File: src/rtl/counter_down_sync_load.sv
// Synchronous loadable down counter / interval timer with start/done handshake.
// Optional feature macro: COUNTER_DOWN_SYNC_LOAD_AUTORELOAD_EN (periodic reload on reaching 0).
module counter_down_sync_load #(
  parameter int WIDTH = 4
) (
  input  logic             Clk,
  input  logic             Clr,
  input  logic             Load,
  input  logic [WIDTH-1:0] LoadVal,
  input  logic             Start,
  input  logic             En,
  output logic [WIDTH-1:0] count,
  output logic             Busy,
  output logic             Done
);

  typedef enum logic {
    IDLE = 1'b0,
    RUN  = 1'b1
  } state_t;

  localparam logic [WIDTH-1:0] ONE = WIDTH'(1);

  state_t           state_q, state_d;
  logic [WIDTH-1:0] count_q, count_d;
  logic [WIDTH-1:0] reload_q, reload_d;
  logic             busy_q;
  logic             done_q, done_d;

  // Next-state decode in priority order Load > Start > En; Clr is applied in the register block.
  always_comb begin
    state_d  = state_q;
    count_d  = count_q;
    reload_d = reload_q;
    done_d   = 1'b0;

    if (Load) begin
      count_d  = LoadVal;
      reload_d = LoadVal;
      state_d  = IDLE;
    end else begin
      unique case (state_q)
        IDLE: begin
          if (Start) begin
            if (count_q != '0) begin
              state_d = RUN;
            end else begin
              done_d = 1'b1;
            end
          end
        end
        RUN: begin
          if (En) begin
            if (count_q > ONE) begin
              count_d = count_q - ONE;
            end else if (count_q == ONE) begin
              count_d = '0;
              done_d  = 1'b1;
`ifdef COUNTER_DOWN_SYNC_LOAD_AUTORELOAD_EN
              state_d = RUN;
`else
              state_d = IDLE;
`endif
            end else begin
`ifdef COUNTER_DOWN_SYNC_LOAD_AUTORELOAD_EN
              // Reload period; a zero reload value keeps pulsing Done every enabled cycle.
              count_d = reload_q;
              if (reload_q == '0) begin
                done_d = 1'b1;
              end
`else
              state_d = IDLE;
`endif
            end
          end
        end
        default: state_d = IDLE;
      endcase
    end
  end

  always_ff @(posedge Clk) begin
    if (Clr) begin
      state_q  <= IDLE;
      count_q  <= '0;
      reload_q <= '0;
      busy_q   <= 1'b0;
      done_q   <= 1'b0;
    end else begin
      state_q  <= state_d;
      count_q  <= count_d;
      reload_q <= reload_d;
      busy_q   <= (state_d == RUN);
      done_q   <= done_d;
    end
  end

  assign count = count_q;
  assign Busy  = busy_q;
  assign Done  = done_q;

endmodule
File: config.mk
export PLATFORM = asap7
export DESIGN_NAME = counter_down_sync_load
export DESIGN_NICKNAME = d
export VERILOG_FILES = /design/src/rtl/counter_down_sync_load.sv
export SDC_FILE = /design/constraint.sdc
export NUM_CORES = 1
export LEC_CHECK = 0
export BUFFER_PORTS_ARGS = -buffer_cell BUFx2_ASAP7_75t_R
export CAP_MARGIN = 20
export CORE_AREA = 1.5 1.5 5.6 5.8
export CORNER = WC
export CTS_CLUSTER_SIZE = 24
export DETAILED_ROUTE_END_ITERATION = 8
export DIE_AREA = 0 0 7.1 7.3
export PLACE_DENSITY = 0.68
export SLEW_MARGIN = 20
export SYNTH_ARGS = -nofsm -noshare
export SYNTH_HDL_FRONTEND = slang
export SYNTH_SLANG_ARGS = --single-unit
export TNS_END_PERCENT = 100
File: constraint.sdc
# times in ps, capacitances in fF
create_clock -name Clk -period 362 [get_ports Clk]
set_input_delay 36.2 -clock Clk [delete_from_list [all_inputs] [get_ports Clk]]
set_output_delay 36.2 -clock Clk [all_outputs]
set_load 2 [all_outputs]
* After elaboration in Yosys (flattened, before gate mapping)
Cells that the tools add are included.
Cells by class: $lt $le $gt $ge 1, multiplexer cells 16, equality and inequality tests 1, reductions and logical operators 6, bitwise gates (word level) 1, $add $sub $neg 1
Operators with widths (count):
- 2-to-1 mux 4 bit | 5
- 2-to-1 mux 1 bit | 9
- equality test 4 x 1 -> 1 bit, second input constant | 1
- > comparator 4 x 1 -> 1 bit, second input constant | 1
- one-hot mux 1 bit (2 select lines) | 2
- nonzero test 2 bit | 2
- nonzero test 4 bit | 1
- subtractor 4 x 1 -> 4 bit, second input constant | 1
- AND reduction 3 bit | 1
- nonzero test 3 bit | 1
- OR reduction 2 bit | 1
- inverter 1 bit | 1
Storage, ports and cells: logic and storage cells 29, input bits 9, output and inout bits 6, flip-flop bits (word level) 6

* Longest topological paths before layout
Gate-level depths: netlist of the first run.
depth in word-level cells 6, depth in mapped cells 5, gate-level depth less buffers 4

* Worst setup path before layout of the first run
OpenSTA, ideal clock, no wires.
kind flip-flop to flip-flop, start register count_q[0] (netlist: count[0]), end register count_q[2] (netlist: count[2]), library setup time 30.0 ps, stages on the path, launching flop included 5, required time 332.0 ps, period minus slack after synthesis 306.5 ps, path buffers 0, arrival time 276.4 ps, path slack 55.5 ps, path through DFFHQNx1 > AND2x2 > XNOR2x1 > OR5x2 > AOI21x1
On the way: word-level cells in the longest chain between the ends 5, elaborated cells between the ends (all ways) 9, classes of those cells add/sub: 1; order compare: 1; eq/ne: 1; mux: 4; reduce/logical: 2
RTL lines:
- start: declaration | line 25 | logic [WIDTH-1:0] count_q, count_d;
- start signal: assignment | line 91 | count_q <= count_d;
- subtractor 4 x 1 -> 4 bit or > comparator 4 x 1 -> 1 bit (tied branches) | line 55, 54
- 2-to-1 mux 4 bit | line 54 | if (count_q > ONE) begin
- 2-to-1 mux 4 bit | line 53 | if (En) begin
- 2-to-1 mux 4 bit | line 42 | unique case (state_q)
- 2-to-1 mux 4 bit | line 37 | if (Load) begin
Several ways; a longest one is shown, not always the timed one. The select of a mux whose other input is x is not followed. A chain may end at the register's enable or synchronous reset.

* Final worst setup path of the first run
Same ends and word-level chain as after synthesis.

==> flow_metrics.py, run 1 <==
metrics = {
    "run_status": {
        "status": "completed",
    },
    "yosys": {
        "ys_seq_area_share_pct": 32.6,
        "ys_ff_latch": 6,
        "synth_cells": 45,
        "synth.avg_cell_area_um2": 0.119,
        "synthesis.area_um2": 5.37,
        "synth.distinct_cells": 20,
        "yosysWarnings": 1,
        "synthesis.nets": 54,
        "ys_async_sr_fraction_pct": 0,
        "synth_flop_cell": "DFFHQNx1",
    },
    "clock_tree": {
        "cts_inserted_buffers": 3,
        "cts_resized": 0,
        "clockBufferDepth": 2,
        "cts_sinks": 6,
        "cts_root_buffer": "BUFx2",
        "cts_setup_buffers": 0,
        "clkTransAtPathRegs_ps": 20,
        "clk_latency_ps": 52,
        "htreeDepth": 1,
        "ctsHoldBuffers": 0,
        "cts_tree": "done",
    },
    "worst_setup_path": {
        "crit_required_ps": 394,
        "path_buf_inv": 0,
        "critPathArrivalTime_ps": 347,
        "cp_slowest_cell": "DFFHQNx1",
        "cpLargestDelayFamily": "simple AND/OR/NAND/NOR gates",
        "r2r_cells": 4,
        "critical-path-max-stage-delay_ps": 104,
        "crit_path_start": "count[0]",
        "path_max_fanout": 6,
        "end_kind": "register",
        "worstSetupPathType": "register to register",
        "r2r_start": "count[0]",
        "r2r_end": "count[2]",
        "cp-start-kind": "register",
        "reg2reg_slack_ps": 47,
        "crit_chain": "AND2x2 > XNOR2x1 > OR5x2 > AOI21x1",
    },
    "pwr": {
        "seq_power_share_pct": 44.9,
        "power.switching_mw": 0.0112,
        "power_leakage_nw": 77.3,
        "swShare_pct": 28.6,
        "p_int_mw": 0.0279,
        "pwr-share-comb_pct": 24.7,
        "power_mw": 0.0393,
        "p_clk_share_pct": 30.4,
        "ir_drop_uv": 1470,
        "powerDensity_mw_per_mm2": 5400,
    },
    "sta": {
        "fmax_mhz": 3170,
        "tightest_slew_ps": 93.8,
        "whs_ps": 12.1,
        "slew_violations": 0,
        "rsz0062_at_grt": "no",
        "finalSetupViolCount": 0,
        "finalCritPeriodShare_pct": 87.0,
        "hold_viol": 0,
        "clock-skew-final_ps": 2.78,
        "finalCriticalPeriod_ps": 315,
        "relSlewSlack_pct": 70.7,
        "setup-tns-final_ps": 0,
    },
    "die": {
        "die_area_um2": 51.8,
        "rows": 15,
        "fp.coreArea_um2": 16.4,
        "initial_core_util_pct": 32.7,
        "dieHeight_um": 7.30,
        "fp.dieW_um": 7.10,
        "num_io_pins": 15,
    },
    "cells_and_area": {
        "final-instance-count-excl-fill": 90,
        "fin_nets": 71,
        "syn2layout_area_growth_pct": 35.6,
        "diodes": 0,
        "final_layout_size_suffix_gt1_share_pct": 48.3,
        "fillers": 101,
        "design_area_um2": 7.28,
    },
    "placement": {
        "dpl.cell_count": 87,
        "gp_congestion": 0.460,
        "dp_hpwl_um": 94.4,
        "dpl-instance-area_um2": 7.06,
        "portBuffers": 14,
    },
    "global_routing": {
        "grt_max_degree": 8,
        "m4_usage_pct": 1.95,
        "grt_pass1_wl_um": 184,
        "grt_overflow": 0,
        "grt_pass1_vias": 451,
        "use_m2_pct": 5.88,
        "grt_util_all_layers_pct": 3.00,
        "grtUsagem3_pct": 4.73,
        "grt.busiest_layer": "M2",
    },
    "route": {
        "ant_nets": 0,
        "drt-pass1-iter-count": 3,
        "wl_m4_um": 12,
        "vias_per_cell": 4.92,
        "drtIter0Drc": 24,
        "post_drt_wl_per_cell_um": 1.23,
        "routedLengthm2_um": 43,
        "wl_m3_um": 44,
        "vias": 443,
        "finalWirelength_um": 111,
        "drc": 0,
    },
    "worst_hold_path": {
        "hp-start": "Clr",
        "hold_path_class": "primary input to register",
        "whs_path_depth": 2,
        "holdPathEnd": "count[2]",
    },
    "job": {
        "drv_cap": 0,
    },
}
power groups by stage:
| stage | combinational (mW) | clock (mW) | sequential (mW) |
|---|---|---|---|
| 6_report | 0.00968 | 0.0119 | 0.0176 |
| 5_1_grt | 0.0103 | 0.0128 | 0.0177 |
| 4_1_cts | 0.00980 | 0.0121 | 0.0176 |
| 3_5_place_dp | 0.00976 | 0 | 0.0181 |
| 3_3_place_gp | 0.00971 | 0 | 0.0180 |
| 2_1_floorplan | 0.00734 | 0 | 0.0177 |
per-layer routing:
metal / up-vias / part of all wire (%)
M1: 183 / -
M6: 0 / 0
M3: 25 / 40
M2: 225 / 39
M7: - / 0
M5: 0 / 8.1
M4: 10 / 11
worst max-delay path by stage:
stage | endpoint | slack (ps) | cells after the start
after floorplan | count[2] | 56 | 4
after global placement | count[2] | 45 | 4
after detailed placement | count[2] | 44 | 4
after CTS | count[2] | 47 | 4
after global routing | count[2] | 38 | 4
final | count[2] | 47 | 4
cells by family (layout without fill, tap and decap cells):
family / Yosys count / in the layout / share of synthesized area, %
compound gates: 11 / 11 / 25.5
xor+xnor: 1 / 1 / 3.26
buf+inv: 14 / 29 / 14.1
flops: 6 / 6 / 32.6
simple gates: 13 / 13 / 24.5
layout make-up:
cell class	count	area, µm²	share of cell area (%)
multi-input cells	25	2.86	39.3
flip-flops and latches	6	1.75	24.0
well taps	30	0.875	12.0
repair buffers	14	1.02	14.0
clock buffers	3	0.219	3.01
inverters	12	0.554	7.62
through the flow:
stage                     utilization [%]  setup slack (ps)
after floorplan                         -              55.5
after global placement               43.0              45.2
after detailed placement             43.0              44.3
after CTS                            44.4              47.3
after global routing                 44.4              38.3
final                                44.4              46.9
placed cells by master (no fill, tap or decap):
cell / n
AOI211x1: 2
OR4x2: 1
DFFHQNx1: 6
OA211x2: 3
AND2x2: 2
AND4x2: 2
INVx2: 2
AND3x1: 3
AND3x2: 1
OR5x2: 1
AO21x1: 2
BUFx2: 17
XNOR2x1: 1
AOI21x1: 3
OR5x1: 1
AOI22x1: 1
INVx1: 10
NAND2x1: 1
OR3x1: 1
registers in the layout, summed over array words and instances, names as in the netlist:
signal / cells
Done: 1
Busy: 1
count: 4
cells in the mapped netlist, drive strengths merged, types with 2 or more instances:
library cell | instances | area [µm²]
AND2 | 2 | 0.175
AND3 | 4 | 0.365
AND4 | 2 | 0.233
AO21 | 2 | 0.175
AOI21 | 3 | 0.350
AOI211 | 2 | 0.350
BUF | 2 | 0.204
DFFHQN | 6 | 1.75
INV | 12 | 0.554
OA211 | 3 | 0.350
OR5 | 2 | 0.248
Note: power is estimated with default switching activity, not from simulation.
==> run 2, diff against run 1 <==
--- a/config.mk
+++ b/config.mk
@@ -7,12 +7,14 @@
 export LEC_CHECK = 0
 export BUFFER_PORTS_ARGS = -buffer_cell BUFx2_ASAP7_75t_R
 export CAP_MARGIN = 20
-export CORE_AREA = 1.5 1.5 5.6 5.8
+export CORE_AREA = 1 1 5.1 5.3
 export CORNER = WC
 export CTS_CLUSTER_SIZE = 24
 export DETAILED_ROUTE_END_ITERATION = 8
-export DIE_AREA = 0 0 7.1 7.3
+export DIE_AREA = 0 0 6.1 6.3
+export GPL_TIMING_DRIVEN = 1
 export PLACE_DENSITY = 0.68
+export RECOVER_POWER = 50
 export SLEW_MARGIN = 20
 export SYNTH_ARGS = -nofsm -noshare
 export SYNTH_HDL_FRONTEND = slang
==> run 2 against run 1 <==
Against the previous run:
- register-to-register slack better by 4 ps
- global-route usage is 0.83 points higher
- sequential cell count stayed put
- largest power group unchanged
- critical endpoint is now count[1]
- design area is 0.40% lower
- wire length is 9.9% lower
==> flow_metrics.py, run 2 (synthesis gave the netlist of run 1 again) <==
metrics = {
    "clock_tree": {
        "clk_latency_ps": 52,
        "clkTransAtPathRegs_ps": 19,
        "cts_sinks": 6,
        "clockBufferDepth": 2,
        "htreeDepth": 1,
        "cts_setup_buffers": 0,
        "cts_inserted_buffers": 3,
        "cts_resized": 0,
        "cts_tree": "done",
        "cts_root_buffer": "BUFx2",
        "ctsHoldBuffers": 0,
    },
    "pwr": {
        "power_leakage_nw": 75.9,
        "p_int_mw": 0.0279,
        "p_clk_share_pct": 30.1,
        "seq_power_share_pct": 45.2,
        "powerDensity_mw_per_mm2": 5370,
        "swShare_pct": 28.0,
        "ir_drop_uv": 1200,
        "power_mw": 0.0389,
        "pwr-share-comb_pct": 24.7,
        "power.switching_mw": 0.0109,
    },
    "route": {
        "finalWirelength_um": 100,
        "vias_per_cell": 5.10,
        "drc": 0,
        "ant_nets": 0,
        "drt-pass1-iter-count": 2,
        "vias": 459,
        "drtIter0Drc": 5,
        "post_drt_wl_per_cell_um": 1.11,
    },
    "run_status": {
        "status": "completed",
    },
    "cells_and_area": {
        "final_layout_size_suffix_gt1_share_pct": 45.0,
        "diodes": 0,
        "register_area_um2": 1.75,
        "layout_commonest_cell": "BUFx2",
        "fillers": 106,
        "fin_nets": 71,
        "largest_reg_flops": 4,
        "final_cell_mix": "BUFx2 (17), INVx1 (12), DFFHQNx1 (6)",
        "syn2layout_area_growth_pct": 35.1,
        "multi_input_area_um2": 2.86,
    },
    "die": {
        "fp.coreArea_um2": 16.4,
        "initial_core_util_pct": 32.7,
        "fp.dieW_um": 6.10,
        "die_area_um2": 38.4,
        "num_io_pins": 15,
        "dieHeight_um": 6.30,
        "rows": 15,
    },
    "worst_hold_path": {
        "whs_path_depth": 2,
        "hold_path_class": "primary input to register",
    },
    "sta": {
        "slew_violations": 0,
        "hold_viol": 0,
        "relSlewSlack_pct": 73.0,
        "finalCriticalPeriod_ps": 311,
        "setup-tns-final_ps": 0,
        "rsz0062_at_grt": "no",
        "tightest_slew_ps": 86.3,
        "clock-skew-final_ps": 3.04,
        "fmax_mhz": 3220,
        "finalCritPeriodShare_pct": 85.9,
        "finalSetupViolCount": 0,
    },
    "global_routing": {
        "grt_pass1_vias": 469,
        "grt_max_degree": 8,
        "grt_util_all_layers_pct": 3.83,
        "grt_overflow": 0,
        "grt_pass1_wl_um": 178,
    },
    "worst_setup_path": {
        "cp-start-kind": "register",
        "end_kind": "register",
        "path_max_fanout": 6,
        "worstSetupPathType": "register to register",
        "critPathArrivalTime_ps": 343,
        "crit_required_ps": 395,
        "r2r_cells": 4,
    },
    "placement": {
        "gp_congestion": 0.467,
        "dp_hpwl_um": 82.5,
        "portBuffers": 14,
    },
    "job": {
        "drv_cap": 0,
    },
}
==> run 2: final timing paths <==
check | slack, ps | from | to
worst max register to register | 51 | count[1] | count[1]
worst max-delay path | 51 | count[1] | count[1]
worst min register to register | 106 | count[3] | count[3]
worst min-delay path | 13 | Clr | count[3]
==> run 2: through the flow <==
stage | cells | hold WS (ps) | util [%] | cell area, µm² | setup slack (ps)
CTS | 90 | 12.4 | 44.4 | 7.28 | 49.6
floorplan | 45 | 27.5 | - | 5.37 | 55.5
detailed placement | 87 | 71.4 | 43.0 | 7.06 | 46.4
global route | 90 | 14.5 | 44.2 | 7.25 | 39.0
global placement | 87 | 71.1 | 43.0 | 7.06 | 45.2
finish | 90 | 13.0 | 44.2 | 7.25 | 51.1
==> run 2: area by class of cell <==
type	instances	area share, %
inverters	12	7.24
well taps	30	12.1
clock buffers	3	3.02
flip-flops and latches	6	24.1
multi-input cells	25	39.4
repair buffers	14	14.1
==> run 2: power by group through the flow <==
stage	Combinational, mW	Clock, mW	Sequential, mW
final	0.00961	0.0117	0.0176
after global routing	0.0102	0.0126	0.0176
after CTS	0.00970	0.0119	0.0176
after detailed placement	0.00967	0	0.0180
after global placement	0.00966	0	0.0180
after floorplan	0.00734	0	0.0177
==> run 2: worst max-delay path, stage by stage, from the launching register on <==
cell and delay [ps]:
DFFHQNx1 92, AND3x2 47, OR5x1 73, OA211x2 57
AOI211x1 21
==> run 2: routing by layer <==
metal | up-vias | global-route usage (%) | wire length [µm]
M1 | 183 | - | -
M2 | 232 | 7.68 | 35
M3 | 33 | 6.02 | 41
M4 | 11 | 2.87 | 15
M5 | 0 | 2.72 | 7
M6 | 0 | 0 | 0
M7 | - | 0 | 0
==> run 3, diff against run 2 <==
--- a/config.mk
+++ b/config.mk
@@ -13,7 +13,7 @@
 export DETAILED_ROUTE_END_ITERATION = 8
 export DIE_AREA = 0 0 6.1 6.3
 export GPL_TIMING_DRIVEN = 1
-export PLACE_DENSITY = 0.68
+export PLACE_DENSITY = 0.59
 export RECOVER_POWER = 50
 export SLEW_MARGIN = 20
 export SYNTH_ARGS = -nofsm -noshare
==> run 3 against run 2 <==
Against the previous run:
- via count fell by 1.7%
- worst setup slack better by 2.7 ps
- non-clock buffer count did not move
- combinational power fell by 0.4%
- clock skew is 0.39 ps lower
- wire length shrank 3.0%
- cell count is the same
- hold slack lost 2.8 ps
- core utilization stayed put
- critical path depth unchanged
- power is 0.51% higher
- clock-buffer cell count unchanged
- critical path type unchanged
==> flow_metrics.py, run 3 (synthesis gave the netlist of run 1 again) <==
metrics = {
    "route": {
        "ant_nets": 0,
        "vias_per_cell": 5.01,
        "finalWirelength_um": 97,
        "drc": 0,
        "drtIter0Drc": 0,
        "post_drt_wl_per_cell_um": 1.08,
        "vias": 451,
        "drt-pass1-iter-count": 1,
    },
    "pwr": {
        "power_leakage_nw": 75.9,
        "power_mw": 0.0391,
        "ir_drop_uv": 1090,
        "powerDensity_mw_per_mm2": 5390,
    },
    "clock_tree": {
        "ctsHoldBuffers": 0,
        "clk_latency_ps": 53,
        "cts_sinks": 6,
        "clockBufferDepth": 2,
        "cts_resized": 0,
        "cts_root_buffer": "BUFx2",
        "cts_tree": "done",
        "cts_inserted_buffers": 3,
        "htreeDepth": 1,
        "clkTransAtPathRegs_ps": 20,
        "cts_setup_buffers": 0,
    },
    "cells_and_area": {
        "final-instance-count-excl-fill": 90,
        "layout_commonest_cell": "BUFx2",
        "diodes": 0,
        "fillers": 99,
        "fin_util_pct": 44.2,
        "syn2layout_area_growth_pct": 35.1,
        "register_area_um2": 1.75,
        "final_layout_size_suffix_gt1_share_pct": 45.0,
        "largest_reg_flops": 4,
        "multi_input_area_um2": 2.86,
        "final_cell_mix": "BUFx2 (17), INVx1 (12), DFFHQNx1 (6)",
        "fin_nets": 71,
    },
    "sta": {
        "finalSetupViolCount": 0,
        "relSlewSlack_pct": 72.5,
        "tightest_slew_ps": 87.9,
        "layout_setup_ws_ps": 53.8,
        "fmax_mhz": 3240,
        "clock-skew-final_ps": 2.65,
        "finalCritPeriodShare_pct": 85.2,
        "slew_violations": 0,
        "hold_viol": 0,
        "rsz0062_at_grt": "no",
        "finalCriticalPeriod_ps": 308,
        "setup-tns-final_ps": 0,
    },
    "global_routing": {
        "grt_max_degree": 8,
        "grt_pass1_wl_um": 162,
        "grt_overflow": 0,
        "grt_pass1_vias": 427,
        "grt_util_all_layers_pct": 3.52,
    },
    "die": {
        "die_area_um2": 38.4,
        "rows": 15,
        "initial_core_util_pct": 32.7,
        "dieHeight_um": 6.30,
        "num_io_pins": 15,
        "fp.dieW_um": 6.10,
        "fp.coreArea_um2": 16.4,
    },
    "placement": {
        "dp_hpwl_um": 79.3,
        "post-place-ws_ps": 45.8,
        "portBuffers": 14,
        "gp_congestion": 0.463,
        "dpl.cell_count": 87,
    },
    "worst_setup_path": {
        "crit_required_ps": 395,
        "r2r_end": "count[1]",
        "reg2reg_slack_ps": 54,
        "r2r_cells": 4,
        "critical-path-max-stage-delay_ps": 88,
        "cp_slowest_cell": "DFFHQNx1",
        "end_kind": "register",
        "worstSetupPathType": "register to register",
        "path_max_fanout": 6,
        "r2r_start": "count[2]",
        "cp-start-kind": "register",
        "crit_chain": "AND3x2 > OR5x1 > OA211x2 > AOI211x1",
        "critPathArrivalTime_ps": 341,
    },
    "run_status": {
        "status": "completed",
    },
    "worst_hold_path": {
        "whs_path_depth": 2,
        "holdPathEnd": "count[2]",
        "hold_path_class": "primary input to register",
        "hp-start": "Clr",
    },
    "job": {
        "drv_cap": 0,
    },
}
run 3: metal layers:
| layer | up-vias | wire, µm | global-route usage [%] |
|---|---|---|---|
| M1 | 184 | - | - |
| M2 | 225 | 37 | 7.08 |
| M3 | 32 | 37 | 5.21 |
| M4 | 10 | 12 | 1.49 |
| M5 | 0 | 8 | 4.03 |
| M6 | 0 | 0 | 0 |
| M7 | - | 0 | 0 |
run 3: worst max-delay path by stage:
stage | cells past startpoint | startpoint | to | slack [ps]
6_report | 4 | count[2] | count[1] | 54
5_1_grt | 4 | count[0] | count[1] | 41
4_1_cts | 4 | count[0] | count[2] | 49
3_5_place_dp | 4 | count[0] | count[2] | 46
3_3_place_gp | 4 | count[0] | count[2] | 44
2_1_floorplan | 4 | count[0] | count[2] | 56
run 3: layout make-up:
| class | count | area share, % |
|---|---|---|
| clock buffers | 3 | 3.02 |
| flip-flops and latches | 6 | 24.1 |
| repair buffers | 14 | 14.1 |
| inverters | 12 | 7.24 |
| multi-input cells | 25 | 39.4 |
| well taps | 30 | 12.1 |
run 3: where the power goes:
part	total (mW)	leakage (nW)	switching (mW)	internal, mW
registers	0.0176	16.4	0.000948	0.0166
logic	0.00957	56.7	0.00473	0.00479
clock network	0.0120	2.83	0.00542	0.00653
total	0.0391	75.9	0.0111	0.0279
run 3: critical path, delay by kind of cell, from the launching register on:
| kind | cells | cell delay [ps] |
|---|---|---|
| flops | 1 | 88 |
| simple gates | 2 | 122 |
| compound gates | 2 | 78 |
run 3: metrics by stage:
step / hold WS [ps] / area, µm²
finish: 10.2 / 7.25
global route: 13.1 / 7.25
CTS: 10.8 / 7.28
detailed placement: 70.2 / 7.06
global placement: 69.9 / 7.06
floorplan: 27.5 / 5.37
